$ cat src/rtl/cache_ctrl_pkg.sv
// Shared types and constants for the cache miss controller: FSM states,
// victim-info field positions and the latched CPU operation.
package cache_ctrl_pkg;

   localparam int ADDR_W = 4;
   localparam int DATA_W = 8;

   localparam int WB_W       = 14;
   localparam int WB_VALID   = 13;
   localparam int WB_DIRTY   = 12;
   localparam int WB_ADDR_HI = 11;
   localparam int WB_ADDR_LO = 8;
   localparam int WB_DATA_HI = 7;
   localparam int WB_DATA_LO = 0;

   typedef enum logic [2:0] {
      IDLE,
      PROBE,
      CHECK,
      WB,
      FILL,
      INSTALL,
      WRITE,
      RESP
   } state_e;

   typedef struct packed {
      logic              we;
      logic [ADDR_W-1:0] addr;
      logic [DATA_W-1:0] wdata;
   } cpu_op_t;

   typedef struct packed {
      logic [ADDR_W-1:0] addr;
      logic [DATA_W-1:0] data;
   } victim_t;

endpackage

$ cat src/rtl/sat_counter.sv
// Saturating up-counter with synchronous active-low clear; holds at all-ones.
module sat_counter #(
   parameter int W = 8
) (
   input  logic         clock,
   input  logic         clear_n,
   input  logic         inc,
   output logic [W-1:0] count
);

   // NOTE: sequential state is updated with non-blocking assignments only.
   always_ff @(posedge clock) begin
      if (!clear_n) begin
         count <= '0;
      end else if (inc && (count != {W{1'b1}})) begin
         count <= count + 1'b1;
      end
   end

endmodule

$ cat src/rtl/cache_miss_controller.sv
// Sequencer between a CPU port, a 2-way set-associative array and main memory:
// probe, optional dirty write-back, fill on read miss, install, respond.
module cache_miss_controller
   import cache_ctrl_pkg::*;
#(
   parameter int MEM_TIMEOUT = 16,
   parameter int CNT_W       = 8
) (
   input  logic              clock,
   input  logic              reset,
   input  logic              cpu_req,
   input  logic              cpu_we,
   input  logic [ADDR_W-1:0] cpu_addr,
   input  logic [DATA_W-1:0] cpu_wdata,
   output logic [DATA_W-1:0] cpu_rdata,
   output logic              cpu_ready,
   output logic              cpu_err,
   output logic              cpu_busy,
   output logic              cache_req,
   output logic              cache_we,
   output logic              cache_fill,
   output logic [ADDR_W-1:0] cache_addr,
   output logic [DATA_W-1:0] cache_din,
   input  logic              cache_hit,
   input  logic [DATA_W-1:0] cache_dout,
   input  logic [WB_W-1:0]   cache_wb,
   output logic              mem_req,
   output logic              mem_we,
   output logic [ADDR_W-1:0] mem_addr,
   output logic [DATA_W-1:0] mem_wdata,
   input  logic [DATA_W-1:0] mem_rdata,
   input  logic              mem_ack,
   output logic [CNT_W-1:0]  hit_count,
   output logic [CNT_W-1:0]  miss_count,
   output logic              err_sticky
);

   localparam logic [7:0] TMO_LAST = 8'(MEM_TIMEOUT - 1);

   state_e            state, state_n;
   cpu_op_t           op, op_n;
   victim_t           victim, victim_n;
   logic [DATA_W-1:0] fill_data, fill_n;
   logic [DATA_W-1:0] resp_data, resp_n;
   logic              err_flag, err_n;
   logic [7:0]        tmo, tmo_n;
   logic              mem_wait, expired;
   logic              hit_inc, miss_inc;

   logic              cache_req_n, cache_we_n, cache_fill_n;
   logic [ADDR_W-1:0] cache_addr_n, mem_addr_n;
   logic [DATA_W-1:0] cache_din_n, mem_wdata_n, cpu_rdata_n;
   logic              mem_req_n, mem_we_n, cpu_ready_n, cpu_err_n, cpu_busy_n;

   // NOTE: every variable gets a default before the case so no latch is inferred.
   always_comb begin
      state_n  = state;
      op_n     = op;
      victim_n = victim;
      fill_n   = fill_data;
      resp_n   = resp_data;
      err_n    = err_flag;
      hit_inc  = 1'b0;
      miss_inc = 1'b0;
      mem_wait = (state == WB) || (state == FILL);
      expired  = mem_wait && !mem_ack && (tmo == TMO_LAST);

      case (state)
         IDLE: begin
            if (cpu_req) begin
               op_n.we    = cpu_we;
               op_n.addr  = cpu_addr;
               op_n.wdata = cpu_wdata;
               err_n      = 1'b0;
               resp_n     = '0;
               state_n    = PROBE;
            end
         end
         PROBE: state_n = CHECK;
         CHECK: begin
            victim_n.addr = cache_wb[WB_ADDR_HI:WB_ADDR_LO];
            victim_n.data = cache_wb[WB_DATA_HI:WB_DATA_LO];
            if (cache_hit) begin
               hit_inc = 1'b1;
               if (op.we) begin
                  state_n = WRITE;
               end else begin
                  resp_n  = cache_dout;
                  state_n = RESP;
               end
            end else begin
               miss_inc = 1'b1;
               if (cache_wb[WB_VALID] && cache_wb[WB_DIRTY]) state_n = WB;
               else if (op.we)                               state_n = WRITE;
               else                                          state_n = FILL;
            end
         end
         WB: begin
            if (mem_ack) begin
               state_n = op.we ? WRITE : FILL;
            end else if (expired) begin
               err_n   = 1'b1;
               resp_n  = '0;
               state_n = RESP;
            end
         end
         FILL: begin
            if (mem_ack) begin
               fill_n  = mem_rdata;
               state_n = INSTALL;
            end else if (expired) begin
               err_n   = 1'b1;
               resp_n  = '0;
               state_n = RESP;
            end
         end
         INSTALL: begin
            resp_n  = fill_data;
            state_n = RESP;
         end
         WRITE:   state_n = RESP;
         RESP:    state_n = IDLE;
         default: state_n = IDLE;
      endcase

      // The timeout window restarts on every entry into a memory transaction.
      if ((state_n != state) && ((state_n == WB) || (state_n == FILL))) tmo_n = '0;
      else if (mem_wait)                                                tmo_n = tmo + 8'd1;
      else                                                              tmo_n = tmo;

      // Array and memory strobes are registered from the state being entered.
      cache_req_n  = (state_n == PROBE) || (state_n == INSTALL) || (state_n == WRITE);
      cache_we_n   = (state_n == INSTALL) || (state_n == WRITE);
      cache_fill_n = (state_n == INSTALL);
      cache_addr_n = cache_req_n ? op_n.addr : '0;
      cache_din_n  = (state_n == INSTALL) ? fill_n :
                     (state_n == WRITE)   ? op_n.wdata : '0;
      mem_req_n    = (state_n == WB) || (state_n == FILL);
      mem_we_n     = (state_n == WB);
      mem_addr_n   = (state_n == WB)   ? victim_n.addr :
                     (state_n == FILL) ? op_n.addr : '0;
      mem_wdata_n  = (state_n == WB) ? victim_n.data : '0;
      cpu_busy_n   = (state_n != IDLE);

      // The response pulse is issued from RESP itself, one cycle after entry.
      cpu_ready_n  = (state == RESP);
      cpu_err_n    = (state == RESP) && err_flag;
      cpu_rdata_n  = (state == RESP) ? resp_data : '0;
   end

   // NOTE: reset is synchronous and active-low; it also abandons any access in flight.
   always_ff @(posedge clock) begin
      if (!reset) begin
         state      <= IDLE;
         op         <= '0;
         victim     <= '0;
         fill_data  <= '0;
         resp_data  <= '0;
         err_flag   <= 1'b0;
         tmo        <= '0;
         cache_req  <= 1'b0;
         cache_we   <= 1'b0;
         cache_fill <= 1'b0;
         cache_addr <= '0;
         cache_din  <= '0;
         mem_req    <= 1'b0;
         mem_we     <= 1'b0;
         mem_addr   <= '0;
         mem_wdata  <= '0;
         cpu_ready  <= 1'b0;
         cpu_err    <= 1'b0;
         cpu_rdata  <= '0;
         cpu_busy   <= 1'b0;
         err_sticky <= 1'b0;
      end else begin
         state      <= state_n;
         op         <= op_n;
         victim     <= victim_n;
         fill_data  <= fill_n;
         resp_data  <= resp_n;
         err_flag   <= err_n;
         tmo        <= tmo_n;
         cache_req  <= cache_req_n;
         cache_we   <= cache_we_n;
         cache_fill <= cache_fill_n;
         cache_addr <= cache_addr_n;
         cache_din  <= cache_din_n;
         mem_req    <= mem_req_n;
         mem_we     <= mem_we_n;
         mem_addr   <= mem_addr_n;
         mem_wdata  <= mem_wdata_n;
         cpu_ready  <= cpu_ready_n;
         cpu_err    <= cpu_err_n;
         cpu_rdata  <= cpu_rdata_n;
         cpu_busy   <= cpu_busy_n;
         err_sticky <= err_sticky | expired;
      end
   end

   sat_counter #(.W(CNT_W)) u_hit_cnt (
      .clock   (clock),
      .clear_n (reset),
      .inc     (hit_inc),
      .count   (hit_count)
   );

   sat_counter #(.W(CNT_W)) u_miss_cnt (
      .clock   (clock),
      .clear_n (reset),
      .inc     (miss_inc),
      .count   (miss_count)
   );

endmodule

$ cat config.mk
export PLATFORM = ihp-sg13g2
export DESIGN_NAME = cache_miss_controller
export DESIGN_NICKNAME = d
export VERILOG_FILES = /design/src/rtl/cache_ctrl_pkg.sv /design/src/rtl/sat_counter.sv /design/src/rtl/cache_miss_controller.sv
export SDC_FILE = /design/constraint.sdc
export NUM_CORES = 1
export LEC_CHECK = 0
export BUFFER_PORTS_ARGS = -buffer_cell sg13g2_buf_1
export CAP_MARGIN = 20
export CORE_MARGIN = 25
export CORE_UTILIZATION = 41
export CTS_BUF_LIST = sg13g2_buf_16
export CTS_CLUSTER_SIZE = 6
export DETAILED_ROUTE_END_ITERATION = 12
export GPL_TIMING_DRIVEN = 0
export PLACE_DENSITY = 0.64
export SYNTH_ARGS = -nofsm -noshare
export SYNTH_HDL_FRONTEND = slang
export SYNTH_SLANG_ARGS = --single-unit
$ cat constraint.sdc
create_clock -name clock -period 1.9 [get_ports clock]
set_clock_uncertainty 0.15 [all_clocks]
set_input_delay 0.19 -clock clock [delete_from_list [all_inputs] [get_ports clock]]
set_output_delay 0.19 -clock clock [all_outputs]
set_load 0.1 [all_outputs]
## Word level (Yosys, flattened, before mapping)

Cells that the tools add are included.
W data, S select, Z words.

| operators by class | value |
|---|---|
| add/sub/neg operators | 3 |
| equal/unequal tests | 21 |
| muxes and demuxes | 32 |
| bitwise operators | 2 |
| reductions and logical operators | 26 |

Operators by type and width:

| operator | count |
|---|---|
| $mux W8 | 9 |
| $mux W12 | 3 |
| $pmux W8 S4 | 1 |
| $add A8 B1 Y8 const B | 3 |
| $eq A3 B3 Y1 const B | 7 |
| $pmux W3 S7 | 1 |
| $mux W3 | 6 |
| $ne A8 B8 Y1 const B | 2 |
| $eq A3 B2 Y1 const B | 3 |
| $eq A8 B4 Y1 const B | 1 |
| $mux W1 | 8 |
| $mux W4 | 2 |
| $ne A2 B2 Y1 const B | 4 |
| $reduce_and A2 Y1 | 4 |
| $logic_and A1 B1 Y1 | 7 |
| $eq A3 B1 Y1 const B | 2 |
| $reduce_and A6 Y1 | 1 |
| $reduce_or A2 Y1 | 3 |
| $logic_or A1 B1 Y1 | 5 |
| $reduce_and A4 Y1 | 1 |
| $reduce_bool A4 Y1 | 1 |
| $logic_not A3 Y1 | 1 |
| $ne A3 B3 Y1 | 1 |
| $reduce_bool A3 Y1 | 1 |
| 7 further kinds | 7 |

| word-level totals | value |
|---|---|
| register bits after elaboration | 110 |
| input port bits | 48 |
| output and inout port bits | 57 |
| logic and storage cells | 110 |

## Longest topological paths before layout

Gate-level depths: netlist of the first run.

| logic depth | value |
|---|---|
| depth in word-level cells | 11 |
| gate-level depth with buffers | 9 |

## Hierarchy

A second synthesis of the first run with hierarchy kept.

| unflattened totals | value |
|---|---|
| cell total of the unflattened synthesis | 523 |
| area total of the unflattened synthesis | 9567.3 um^2 |

By module, submodules not included:

| module | instances | cells each | area an instance (um^2) | seq. area each (um^2) |
|---|---|---|---|---|
| cache_miss_controller | 1 | 435 | 8028.7 | 4604.9 |
| sat_counter | 2 | 44 | 769.3 | 391.9 |

## Least setup slack after synthesis of the first run

OpenSTA, ideal clock, no wires.

| timing | value |
|---|---|
| path kind | flip-flop to flip-flop |
| from | register u_hit_cnt.count[0] |
| to | register u_hit_cnt.count[3] |
| setup time | 124 ps |
| arrival | 1245 ps |
| data required time | 1626 ps |
| slack | 381 ps |
| cell stages (with the launch flop) | 6 |
| period minus slack after synthesis | 1519 ps |
| cell sequence | dfrbpq_1 nand3_1 nor3_1 nor3_1 xnor2_1 nor2_1 |

| on the way | value |
|---|---|
| word-level cells in the longest chain between the ends | 2 |
| elaborated cells between the ends (all ways) | 3 |
| classes of those cells | 1 x add/sub; 1 x eq/ne; 1 x reduce/logical |

Ends and longest elaborated chain:

| what | RTL line | text |
|---|---|---|
| from (decl) | sat_counter.sv:8 | `output logic [W-1:0] count` |
| from (signal assigned) | sat_counter.sv:16 | `count <= count + 1'b1;` |
| branches (longest 2 deep; another with $add A8 B1 Y8) | - |  |

Parallel ways; which one is timed is not known.
A chain may end at the register's enable or synchronous reset.

## Worst setup path after layout of the first run

| timing | value |
|---|---|
| from | register state[1] |
| to | register cache_addr[2] |

| on the way | value |
|---|---|
| word-level cells in the longest chain between the ends | 11 |
| elaborated cells between the ends (all ways) | 24 |
| classes of those cells | 10 x eq/ne; 6 x mux; 8 x reduce/logical |

Ends and longest elaborated chain:

| what | RTL line | text |
|---|---|---|
| from (decl) | cache_miss_controller.sv:40 | `state_e state, state_n;` |
| from (signal assigned) | cache_miss_controller.sv:176 | `state <= state_n;` |
| $eq A3 B2 Y1 / $eq A3 B3 Y1 (equally long branches) | cache_miss_controller.sv:65, cache_miss_controller.sv:68 |  |
| $logic_or A1 B1 Y1 | cache_miss_controller.sv:65 | `mem_wait = (state == WB) \|\| (state == FILL);` |
| $logic_and A1 B1 Y1 (2 in series) | cache_miss_controller.sv:66 | `expired = mem_wait && !mem_ack && (tmo == TMO_LAST);` |
| $mux W3 | cache_miss_controller.sv:101, cache_miss_controller.sv:111 |  |
| $mux W3 (on tied branches) | cache_miss_controller.sv:99, cache_miss_controller.sv:108 |  |
| $pmux W3 S7 | cache_miss_controller.sv:68 | `case (state)` |
| $eq A3 B1 Y1 / $eq A3 B3 Y1 (equally long branches) | cache_miss_controller.sv:132 | `cache_req_n = (state_n == PROBE) \|\| (state_n == INSTALL) \|\| (state_n == WRITE);` |
| $logic_or A1 B1 Y1 (2 in series) | cache_miss_controller.sv:132 |  |
| $reduce_and A2 Y1 (no line) | - |  |
| to (signal assigned) | cache_miss_controller.sv:186 | `cache_addr <= cache_addr_n;` |
| to (decl) | cache_miss_controller.sv:22 | `output logic [ADDR_W-1:0] cache_addr,` |

Parallel ways exist; a longest one is shown, timed or not.

==> qor.txt, run 1 <==
Max Slew Vio Count = 0
Number of global-route vias before repair = 4189
RSZ-0062 raised after global routing = false
DP HPWL = 15400 microns
Global-route wire length before repair = 28600 microns
Max_slew headroom = 82.0%
Final setup viols = 0
Register clock-pin slew on the reported worst setup and hold paths = 0.02 ns
Pwr per Cell Area = 631 mW/mm^2
Worst min path class = in2reg
Slew @ Worst Pin = 0.452 ns
Detailed Route Iter0 Violations = 243
Routed WL per cell = 24.7 microns
Initial antenna violation count = 0
Via count = 3994
Share of cells above drive strength 1 = 7.78%
Die area = 0.0402 sq mm
Static Leak = 696 nW
Setup slack, reg-to-reg = 0.16 ns
CP endpoint kind = flip-flop
Maximum vdd drop = 14100 uV
Yosys top cell area share = 58.1%
Total gr overflow = 0
Die Y = 200 microns
Metal2 Wirelength = 10200 microns
Clock Latency Late Sink = 0.22 ns
H-tree depth = 4
Root Buffer Master = buf_16
Max-cap violations = 0
Syn Inst Count = 495
Yosys cell types = 34
Die Width = 200 microns
Fin area = 0.0119 sq mm
Largest cells by area after synthesis = dfrbpq_1 58%, mux2_1 4.7%, nand2_1 3.2%
Largest area contributor in the synthesized netlist = dfrbpq_1
DRC violation count after routing = 0
FF-to-FF End = cache_addr[2]
Critical Path Fanout Max = 8
Largest net degree at the start of global routing = 17
CTS tree = done
Count of port buffers added during placement = 103
Diodes inserted = 0
Hold Crit Depth = 3
Critical path data required time = 1.85 ns
Maximum clock insertion buffer count = 2
Nets = 806
1st-pass router iterations = 5
Core Box Area = 0.0221 sq mm
Area delta synth->final = 28.5%
DRT antenna net count = 0
YS warnings = 1
Mapped Area = 0.00927 sq mm
Vias per cell = 5.27
R2r worst-path depth = 10
Metal3 wire len = 7900 microns
Synth Register Bits = 110
Max Clk Rate = 0.574 GHz
CTS Sinks = 110
Final GP Congestion = 0.538
Tap cells = 0
Critical path type = reg2reg
Failing checks = max-fanout violations
Total global-route track usage = 6.47%
Rows = 39
Count of final hold-check violations = 0
Hold EP = cache_din[1]
# IOs = 105
Pins over their fanout limit = 1
Fin crit period = 1.74 ns
Sequential fraction of the synthesis area = 58.1%
Initial Util = 42.0%
WL final = 18700 microns
Syn avg cell area = 18.7 sq um
WL Metal4 = 533 microns
Total power = 0.00752 W
R2r startpoint = state[1]
Dpl cell area = 0.0110 sq mm
Outcome = finished with violations
HP Start = mem_rdata[1]
Num CTS Buffers = 17
DR top layer = Metal5
Crit path DAT = 1.69 ns
Startpoint types = flip-flop
Final worst-path cycle share = 91.7%
==> logic make-up after synthesis <==
group | count (synthesis) | share of synthesized area [%]
mux | 24 | 4.70
simple gates | 214 | 21.5
other cells | 1 | 0.0783
flops | 110 | 58.1
compound gates | 65 | 7.12
buf+inv | 62 | 5.50
xor+xnor | 19 | 2.97
==> worst max path at each step <==
stage,from,endpoint,cells past startpoint
6_report,state[1],cache_addr[2],10
4_1_cts,state[1],cache_din[5],10
3_3_place_gp,cache_hit,tmo[1],7
5_1_grt,state[1],cache_din[7],11
3_5_place_dp,state[0],cache_din[7],11
2_1_floorplan,u_hit_cnt.count[0],u_hit_cnt.count[3],5
==> sequential cells by signal (all words and copies together), names as in the netlist, 3 cells and up <==
name and count:
cache_addr 4, resp_data 8, u_miss_cnt.count 8, cpu_rdata 8, victim 12, mem_wdata 8
state 3, mem_addr 4, u_hit_cnt.count 8, op 13, fill_data 8, cache_din 8
tmo 8
==> worst max-delay path, cell delays in order (launching register included) <==
cell	delay [ns]
dfrbpq_1	0.19
buf_8	0.09
buf_8	0.07
buf_1	0.16
nand4_1	0.20
and2_1	0.13
buf_4	0.08
buf_2	0.11
a221oi_1	0.17
buf_2	0.13
and3_1	0.13
==> placed cells by master, fill, tap and decap left out, drive strengths merged <==
master and instances:
and3 7, a221oi 11, dfrbpq 110, tiehi 110
xor2 6, or2 1, and4 1, a21oi 20
o21ai 30, nand2b 14, buf 181, mux2 24
a22oi 2, nor4 16, nor2b 5, and2 32
dlygate4sd3 6, nor2 39, xnor2 13, nand3b 4
nand4 10, nand3 19, nor3 21, inv 29
a21o 2, or4 4, nand2 41
==> what timing repair did <==
action                                 4_1_cts  5_1_grt
resized for setup                            3        6
pin swaps                                    0        3
endpoints found under the hold margin        6        0
hold buffers                                 6        0
setup endpoints to repair                    9       30
setup buffers                                0        3
==> where the power goes <==
group          switching, W  total [W]  internal [W]
logic               0.00124    0.00192      0.000678
registers         0.0000902    0.00368       0.00359
clock network      0.000631    0.00192       0.00129
total               0.00196    0.00752       0.00556
==> synthesized netlist by cell type <==
cell type    n
xor2_1       6
nor2b_1      4
buf_4        5
nand2b_1    14
buf_8        3
or4_1        4
dfrbpq_1   110
nor2_1      35
nand2_1     41
buf_2       10
mux2_1      24
and2_1      32
or2_1        1
xnor2_1     13
nor2b_2      1
nor2_2       4
a22oi_1      2
nand4_1     10
tiehi        1
and3_1       7
a21o_1       2
inv_1       26
and4_1       1
nor3_1      18
nor4_2       4
nand3_1     19
a21oi_1     20
o21ai_1     30
inv_4        1
nand3b_1     4
a221oi_1    11
nor3_2       3
buf_1       17
nor4_1      12
==> through the flow <==
stage	util, %	worst slack (ns)	TNS [ns]	hold WS (ns)	cells
floorplan	-	0.381	0	0.104	604
global placement	49.0	0.234	0	0.114	707
detailed placement	49.7	-0.0525	-0.496	0.116	730
CTS	53.7	0.0211	0	0.000645	755
global route	54.0	0.0154	0	0.00149	758
finish	54.0	0.158	0	0.00649	758
==> final cells by class <==
type                    count  area, sq um
tie cells                 110          798
plain buffers              35          357
flip-flops and latches    110         5390
fillers                  1228        10200
clock inverters             2         10.9
repair buffers            135         1060
clock buffers              17          771
inverters                  27          152
multi-input cells         322         3370
==> routing by layer <==
layer / vias to the layer above / track usage, %
Metal1: 2189 / -
Metal2: 1745 / 16.6
Metal3: 58 / 9.83
Metal4: 2 / 0.168
Metal5: - / 0
Note: power is estimated with default switching activity, not from simulation.
==> run 2, diff against run 1 <==
--- a/config.mk
+++ b/config.mk
@@ -14,6 +14,7 @@
 export DETAILED_ROUTE_END_ITERATION = 12
 export GPL_TIMING_DRIVEN = 0
 export PLACE_DENSITY = 0.64
+export SLEW_MARGIN = 40
 export SYNTH_ARGS = -nofsm -noshare
 export SYNTH_HDL_FRONTEND = slang
 export SYNTH_SLANG_ARGS = --single-unit
==> constraint.sdc (replaced) <==
create_clock -name clock -period 2.1 [get_ports clock]
set_clock_uncertainty 0.15 [all_clocks]
set_input_delay 0.21 -clock clock [delete_from_list [all_inputs] [get_ports clock]]
set_output_delay 0.21 -clock clock [all_outputs]
set_load 0.1 [all_outputs]
==> run 2 against run 1 <==
Effect of this change:
- the flow still finishes with violations (max-fanout violations)
- clock power down 9%
- register-to-register slack better by 0.04 ns
- critical path depth up 1
- global-route usage about the same
- core utilization down 0.62 points
- sequential cell count unchanged
- wire length down 0.27%
- critical path type unchanged
- largest cell class unchanged
- largest power group unchanged
==> qor.txt, run 2 (same netlist as run 1, synthesis figures left out) <==
Outcome = finished with violations
Failing checks = max-fanout violations
Most common cell after layout, fill and taps aside = buf_1
Rows = 39 (unchanged)
Critical Path Fanout Max = 8 (unchanged)
Initial antenna violation count = 0 (unchanged)
Setup slack, reg-to-reg = 0.20 ns (+0.04 ns)
Register clock-pin slew on the reported worst setup and hold paths = 0.02 ns (about the same)
Global-route wire length before repair = 28500 microns (-0.43%)
Final setup viols = 0 (unchanged)
Setup_tns = 0 ns (unchanged)
Pwr per Cell Area = 574 mW/mm^2 (-9.0%)
Share of cells above drive strength 1 = 6.67% (-1.1 points)
Reg with most FFs = op
Largest registers = op x13, victim x12
Initial Util = 42.0% (unchanged)
Max Slew Vio Count = 0 (unchanged)
Final worst-path cycle share = 90.7% (-0.98 points)
Max-cap violations = 0 (unchanged)
Final GP Congestion = 0.538 (unchanged)
1st-pass router iterations = 4 (-1)
Routed WL per cell = 24.9 microns (+0.79%)
Setup bufs post-CTS = 0 (unchanged)
DRT antenna net count = 0 (unchanged)
# IOs = 105 (unchanged)
Critical path data required time = 2.03 ns (+0.18 ns)
CP endpoint kind = flip-flop
Count of port buffers added during placement = 103 (unchanged)
R2r startpoint = state[0]
Die Y = 200 microns (unchanged)
Num CTS Buffers = 17 (unchanged)
Die Width = 200 microns (unchanged)
Hold EP = cache_din[1]
WL final = 18600 microns (-0.27%)
Clock Latency Late Sink = 0.22 ns (about the same)
Vias per cell = 5.29 (+0.43%)
HP Start = mem_rdata[1]
Max Clk Rate = 0.525 GHz (-8.5%)
Tap cells = 0 (unchanged)
Detailed Route Iter0 Violations = 242 (-0.41%)
Via count = 3969 (-0.63%)
Worst min path class = in2reg
Crit path DAT = 1.84 ns (+0.15 ns)
Startpoint types = flip-flop
H-tree depth = 4 (unchanged)
R2r worst-path depth = 11 (+1)
Total gr overflow = 0 (unchanged)
Maximum clock insertion buffer count = 2 (unchanged)
Slew @ Worst Pin = 0.454 ns (+0.00206 ns)
CTS tree = done
Root Buffer Master = buf_16
Largest net degree at the start of global routing = 17 (unchanged)
Area delta synth->final = 27.1%
# fillers = 1236 (+0.65%)
Area occupied by multi-input gates = 0.00337 sq mm (-0.11%)
Pins over their fanout limit = 1 (unchanged)
DP HPWL = 15400 microns (unchanged)
Number of flip-flops under the largest register name = 13 (unchanged)
Sequential cell area = 0.00539 sq mm (about the same)
Diodes inserted = 0 (unchanged)
FF-to-FF End = cache_din[0]
DRC violation count after routing = 0 (unchanged)
Maximum vdd drop = 12700 uV (-10%)
CTS Sinks = 110 (unchanged)
Most frequent cells in the layout = 142 x buf_1, 110 x dfrbpq_1, 110 x tiehi
RSZ-0062 raised after global routing = false
Number of global-route vias before repair = 4158 (-0.74%)
Fin util = 53.4% (-0.62 points)
Fin crit period = 1.90 ns (+0.163 ns)
Hold Crit Depth = 3 (unchanged)
Nets = 798 (-0.99%)
Static Leak = 702 nW (+0.85%)
Die area = 0.0402 sq mm (unchanged)
Critical path type = reg2reg
Core Box Area = 0.0221 sq mm (unchanged)
Total global-route track usage = 6.45% (-0.022 points)
Max_slew headroom = 81.9% (-0.082 points)
Count of final hold-check violations = 0 (unchanged)
run 2: cell count changes in the layout (fill, tap and decap cells not counted), sizes merged:
cell	before	now
buf	181	178
dlygate4sd3	6	1
run 2: metal layers:
layer / vias up / wire (microns) / global-route usage, %
Metal5: - / 0 / 0
Metal4: 0 / 537 / 0.168
Metal3: 84 / 7860 / 9.76
Metal2: 1712 / 10200 / 16.6
Metal1: 2173 / - / -
run 2: area by class of cell:
cell class	instances	area share [%]
Inverter	27	1.29
Multi-Input combinational cell	322	28.6
Timing Repair Buffer	127	7.92
Clock buffer	17	6.55
Sequential cell	110	45.7
Tie cell	110	6.78
Buffer	35	3.03
Clock inverter	2	0.0924
run 2: repair_timing:
item,in CTS,in global routing
endpoints found under the hold margin,1,0
gates resized for setup,0,2
endpoints found under the setup margin,0,7
hold buffers,1,0
run 2: worst max path at each step:
stage | from | end | slack [ns]
2_1_floorplan | u_hit_cnt.count[0] | u_hit_cnt.count[3] | 0.58
3_3_place_gp | cache_hit | tmo[1] | 0.41
3_5_place_dp | cache_hit | cache_addr[2] | 0.14
4_1_cts | state[0] | cache_din[7] | 0.10
5_1_grt | state[0] | cache_din[7] | 0.05
6_report | state[0] | cache_din[0] | 0.20
run 2: report_power, final:
part / switching, W / total (W) / internal, W
logic: 0.00112 / 0.00170 / 0.000579
clock network: 0.000569 / 0.00174 / 0.00117
registers: 0.0000820 / 0.00333 / 0.00325
total: 0.00177 / 0.00677 / 0.00500
run 2: stage by stage:
stage               setup slack, ns  cells  total power, W  instance area (sq um)  hold WS [ns]
detailed placement            0.137    730         0.00505                  11000         0.116
CTS                           0.105    750         0.00682                  11800       0.00310
finish                        0.195    750         0.00677                  11800        0.0270
floorplan                     0.581    604         0.00463                  10100         0.104
global placement              0.414    707         0.00496                  10800         0.114
global route                 0.0537    750         0.00706                  11800        0.0171
run 2: critical path: stages, from the launching register on:
cell	delay (ns)
dfrbpq_1	0.23
buf_4	0.12
buf_2	0.13
nor2b_2	0.14
a21o_1	0.14
and2_1	0.10
buf_4	0.09
buf_1	0.16
nand3_1	0.14
buf_2	0.11
buf_1	0.15
o21ai_1	0.12
==> run 3, diff against run 2 <==
--- a/config.mk
+++ b/config.mk
@@ -5,6 +5,7 @@
 export SDC_FILE = /design/constraint.sdc
 export NUM_CORES = 1
 export LEC_CHECK = 0
+export ABC_AREA = 1
 export BUFFER_PORTS_ARGS = -buffer_cell sg13g2_buf_1
 export CAP_MARGIN = 20
 export CORE_MARGIN = 25
@@ -13,7 +14,8 @@
 export CTS_CLUSTER_SIZE = 6
 export DETAILED_ROUTE_END_ITERATION = 12
 export GPL_TIMING_DRIVEN = 0
-export PLACE_DENSITY = 0.64
+export PLACE_DENSITY = 0.65
+export SETUP_SLACK_MARGIN = 0.1
 export SLEW_MARGIN = 40
 export SYNTH_ARGS = -nofsm -noshare
 export SYNTH_HDL_FRONTEND = slang
==> constraint.sdc (replaced) <==
create_clock -name clock -period 2.1 [get_ports clock]
set_clock_uncertainty 0.15 [all_clocks]
set_input_delay 0.42 -clock clock [delete_from_list [all_inputs] [get_ports clock]]
set_output_delay 0.42 -clock clock [all_outputs]
set_load 0.1 [all_outputs]
==> run 3 against run 2 <==
Effect of this change:
- the run still ends with max-fanout violations unresolved
- synthesized area shrank 6.7%
- sequential power up 2%
- wire length fell by 5.0%
- combinational power is 11% lower
- total power decreased by 1.3%
- first-iteration DRC count shrank 30%
==> qor.txt, run 3 <==
Outcome = finished with violations
Failing checks = max-fanout violations
Dpl cell area = 0.0103 sq mm (-5.9%)
Largest net degree at the start of global routing = 17 (unchanged)
DRT antenna net count = 0 (unchanged)
Core Box Area = 0.0208 sq mm (-6.0%)
1st-pass router iterations = 4 (unchanged)
Vias per cell = 5.05 (-4.6%)
Global-route wire length before repair = 27000 microns (-5.1%)
Number of global-route vias before repair = 3928 (-5.5%)
Largest area contributor in the synthesized netlist = dfrbpq_1
Non-filler cells, final = 749 (-0.13%)
Die Width = 195 microns (-2.5%)
Maximum clock insertion buffer count = 2 (unchanged)
Maximum vdd drop = 9980 uV (-21%)
Rows = 38 (-2.6%)
Count of port buffers added during placement = 104 (+0.97%)
Hold EP = cpu_rdata[6]
Via count = 3781 (-4.7%)
Yosys cell types = 32 (-5.9%)
Most common cell after layout, fill and taps aside = buf_1
Top-count cell post-synth = dfrbpq_1
Comb power frac = 22.6% (-2.5 points)
Setup slack, reg-to-reg = 0.27 ns (+0.08 ns)
Metal3 wire len = 7330 microns (-6.8%)
Metal2 Wirelength = 9960 microns (-2.7%)
R2r startpoint = state[0]
Largest cells by area after synthesis = dfrbpq_1 62%, nor2_1 4.7%, a21oi_1 4.5%
Initial antenna violation count = 0 (unchanged)
Clock Latency Late Sink = 0.21 ns (about the same)
Num CTS Buffers = 17 (unchanged)
Critical path data required time = 2.04 ns (about the same)
Yosys top cell area share = 62.3% (+4.2 points)
Static Leak = 652 nW (-7.1%)
Max Slew Vio Count = 0 (unchanged)
Area delta synth->final = 29.4%
R2r worst-path depth = 11 (unchanged)
Syn Inst Count = 490 (-1.0%)
Final GP Congestion = 0.521 (-3.1%)
Nets = 797 (-0.13%)
Mapped Area = 0.00865 sq mm (-6.7%)
Max_slew headroom = 82.2% (+0.36 points)
CTS Sinks = 110 (unchanged)
Critical path type = reg2reg
Most frequent cells after synthesis = 110 x dfrbpq_1, 56 x nor2_1, 43 x a21oi_1, 42 x inv_1, 42 x o21ai_1
Die area = 0.0381 sq mm (-5.0%)
Share of cells above drive strength 1 = 7.61% (+0.94 points)
Slew @ Worst Pin = 0.445 ns (-0.00892 ns)
Setup WS post-layout = 0.275 ns (+0.0797 ns)
Worst min path class = reg2reg
Hold buffers post-CTS = 0 (-1)
Largest registers = op x13, victim x12
Root Buffer Master = buf_16
Routed WL per cell = 23.7 microns (-4.8%)
DRC violation count after routing = 0 (unchanged)
Clk pwr share = 26.2% (+0.5 points)
Top FF cell, synth = dfrbpq_1
Number of flip-flops under the largest register name = 13 (unchanged)
Sequential power share = 51.1% (+1.9 points)
Setup_tns = 0 ns (unchanged)
WL final = 17700 microns (-5.0%)
Detailed Route Iter0 Violations = 169 (-30%)
Die Y = 195 microns (-2.5%)
Startpoint types = flip-flop
Place WS = -0.117 ns (-0.254 ns)
Tap cells = 0 (unchanged)
FF-to-FF End = resp_data[7]
P_sw = 0.00177 W (about the same)
Hold WS = 0.128 ns (+0.101 ns)
Final worst-path cycle share = 86.9% (-3.8 points)
Diodes inserted = 0 (unchanged)
Sw Share = 26.5% (+0.33 points)
Total gr overflow = 0 (unchanged)
Critical Path Fanout Max = 8 (unchanged)
HP Start = resp_data[6]
Most frequent cells in the layout = 140 x buf_1, 110 x dfrbpq_1, 110 x tiehi
Fin crit period = 1.83 ns (-0.0797 ns)
# IOs = 105 (unchanged)
CTS tree = done
Synth Register Bits = 110 (unchanged)
Final setup viols = 0 (unchanged)
Reg with most FFs = op
Placed cell count = 721 (-1.2%)
Register clock-pin slew on the reported worst setup and hold paths = 0.03 ns (about the same)
WL Metal4 = 420 microns (-22%)
YS warnings = 1 (unchanged)
Fin area = 0.0112 sq mm (-4.9%)
Initial Util = 41.7% (-0.30 points)
Syn avg cell area = 17.7 sq um (-5.7%)
Crit path DAT = 1.77 ns (-0.07 ns)
RSZ-0062 raised after global routing = false
Hold Crit Depth = 1 (-2)
Sequential fraction of the synthesis area = 62.3% (+4.2 points)
Pint = 0.00491 W (-1.8%)
Max Clk Rate = 0.548 GHz (+4.4%)
Pwr per Cell Area = 596 mW/mm^2 (+3.8%)
Count of final hold-check violations = 0 (unchanged)
Total global-route track usage = 6.28% (-0.17 points)
Pins over their fanout limit = 1 (unchanged)
H-tree depth = 4 (unchanged)
CP endpoint kind = flip-flop
Max-cap violations = 0 (unchanged)
DP HPWL = 14600 microns (-5.2%)
==> run 3: cell types whose count changed after synthesis, moves of 9 or more <==
cell | previous run | this run
xnor2_1 | 13 | 4
nand4_1 | 10 | 1
a221oi_1 | 11 | 0
a21oi_1 | 20 | 43
nand2b_1 | 14 | 5
o21ai_1 | 30 | 42
and2_1 | 32 | 1
nor2_1 | 35 | 56
nor4_1 | 12 | 1
nor2b_1 | 4 | 39
inv_1 | 26 | 42
mux2_1 | 24 | 0
nor2_2 | 4 | 15
==> run 3: area by class of cell <==
type                    instances  area (sq um)
clock inverters                 2          10.9
multi-input cells             315          2840
tie cells                     110           798
repair buffers                131           974
plain buffers                  16           136
flip-flops and latches        110          5390
clock buffers                  17           771
fillers                      1180          9550
inverters                      48           276
==> run 3: layer usage <==
layer | track usage, % | vias to the layer above | share of wire [%]
Metal5 | 0 | - | 0
Metal4 | 0.0801 | 0 | 2.4
Metal3 | 9.46 | 71 | 41
Metal2 | 16.3 | 1611 | 56
Metal1 | - | 2099 | -
==> run 3: worst max-delay path: stages, from the launching register on <==
cell,delay (ns)
dfrbpq_1,0.27
nor2_2,0.11
nand2_2,0.06
nor2_1,0.09
inv_2,0.06
buf_1,0.19
nand3_1,0.14
nor4_2,0.17
buf_2,0.14
buf_1,0.16
o21ai_1,0.09
a21oi_1,0.07
==> run 3: power groups by stage <==
stage | clock network [W] | registers [W] | logic (W)
final | 0.00175 | 0.00341 | 0.00151
after floorplan | 0 | 0.00379 | 0.000739
after global routing | 0.00185 | 0.00343 | 0.00166
after global placement | 0 | 0.00343 | 0.00140
after detailed placement | 0 | 0.00344 | 0.00147
after CTS | 0.00179 | 0.00342 | 0.00149
==> run 3: kinds of logic after synthesis <==
family	count (synthesis)	synth area share [%]
DFF	110	62.3
xor gates and xnor gates	6	1.01
AOI/OAI and AO/OA	99	10.8
other	1	0.0839
buffers and inverters	64	4.76
and+or+nand+nor	210	21.0
==> run 3: repair_timing <==
| action | in CTS | in global routing |
|---|---|---|
| setup buffers | 1 | 8 |
| resized for setup | 0 | 1 |
| endpoints found under the setup margin | 4 | 24 |
| pin swaps | 1 | 1 |
==> run 3: how the worst max path moves through the flow <==
stage,start,endpoint,slack (ns),cells past startpoint
final,state[0],resp_data[7],0.27,11
after global routing,state[0],resp_data[7],0.11,11
after CTS,state[2],mem_wdata[3],0.22,11
after detailed placement,mem_ack,resp_data[7],-0.12,11
after global placement,mem_ack,cache_addr[0],0.03,11
after floorplan,mem_ack,cache_addr[0],0.46,10
==> run 3: per-stage QoR <==
step / util [%] / total power, W
3_3_place_gp: 49.1 / 0.00483
2_1_floorplan: - / 0.00453
6_report: 54.0 / 0.00668
5_1_grt: 54.0 / 0.00695
4_1_cts: 53.6 / 0.00669
3_5_place_dp: 49.8 / 0.00491
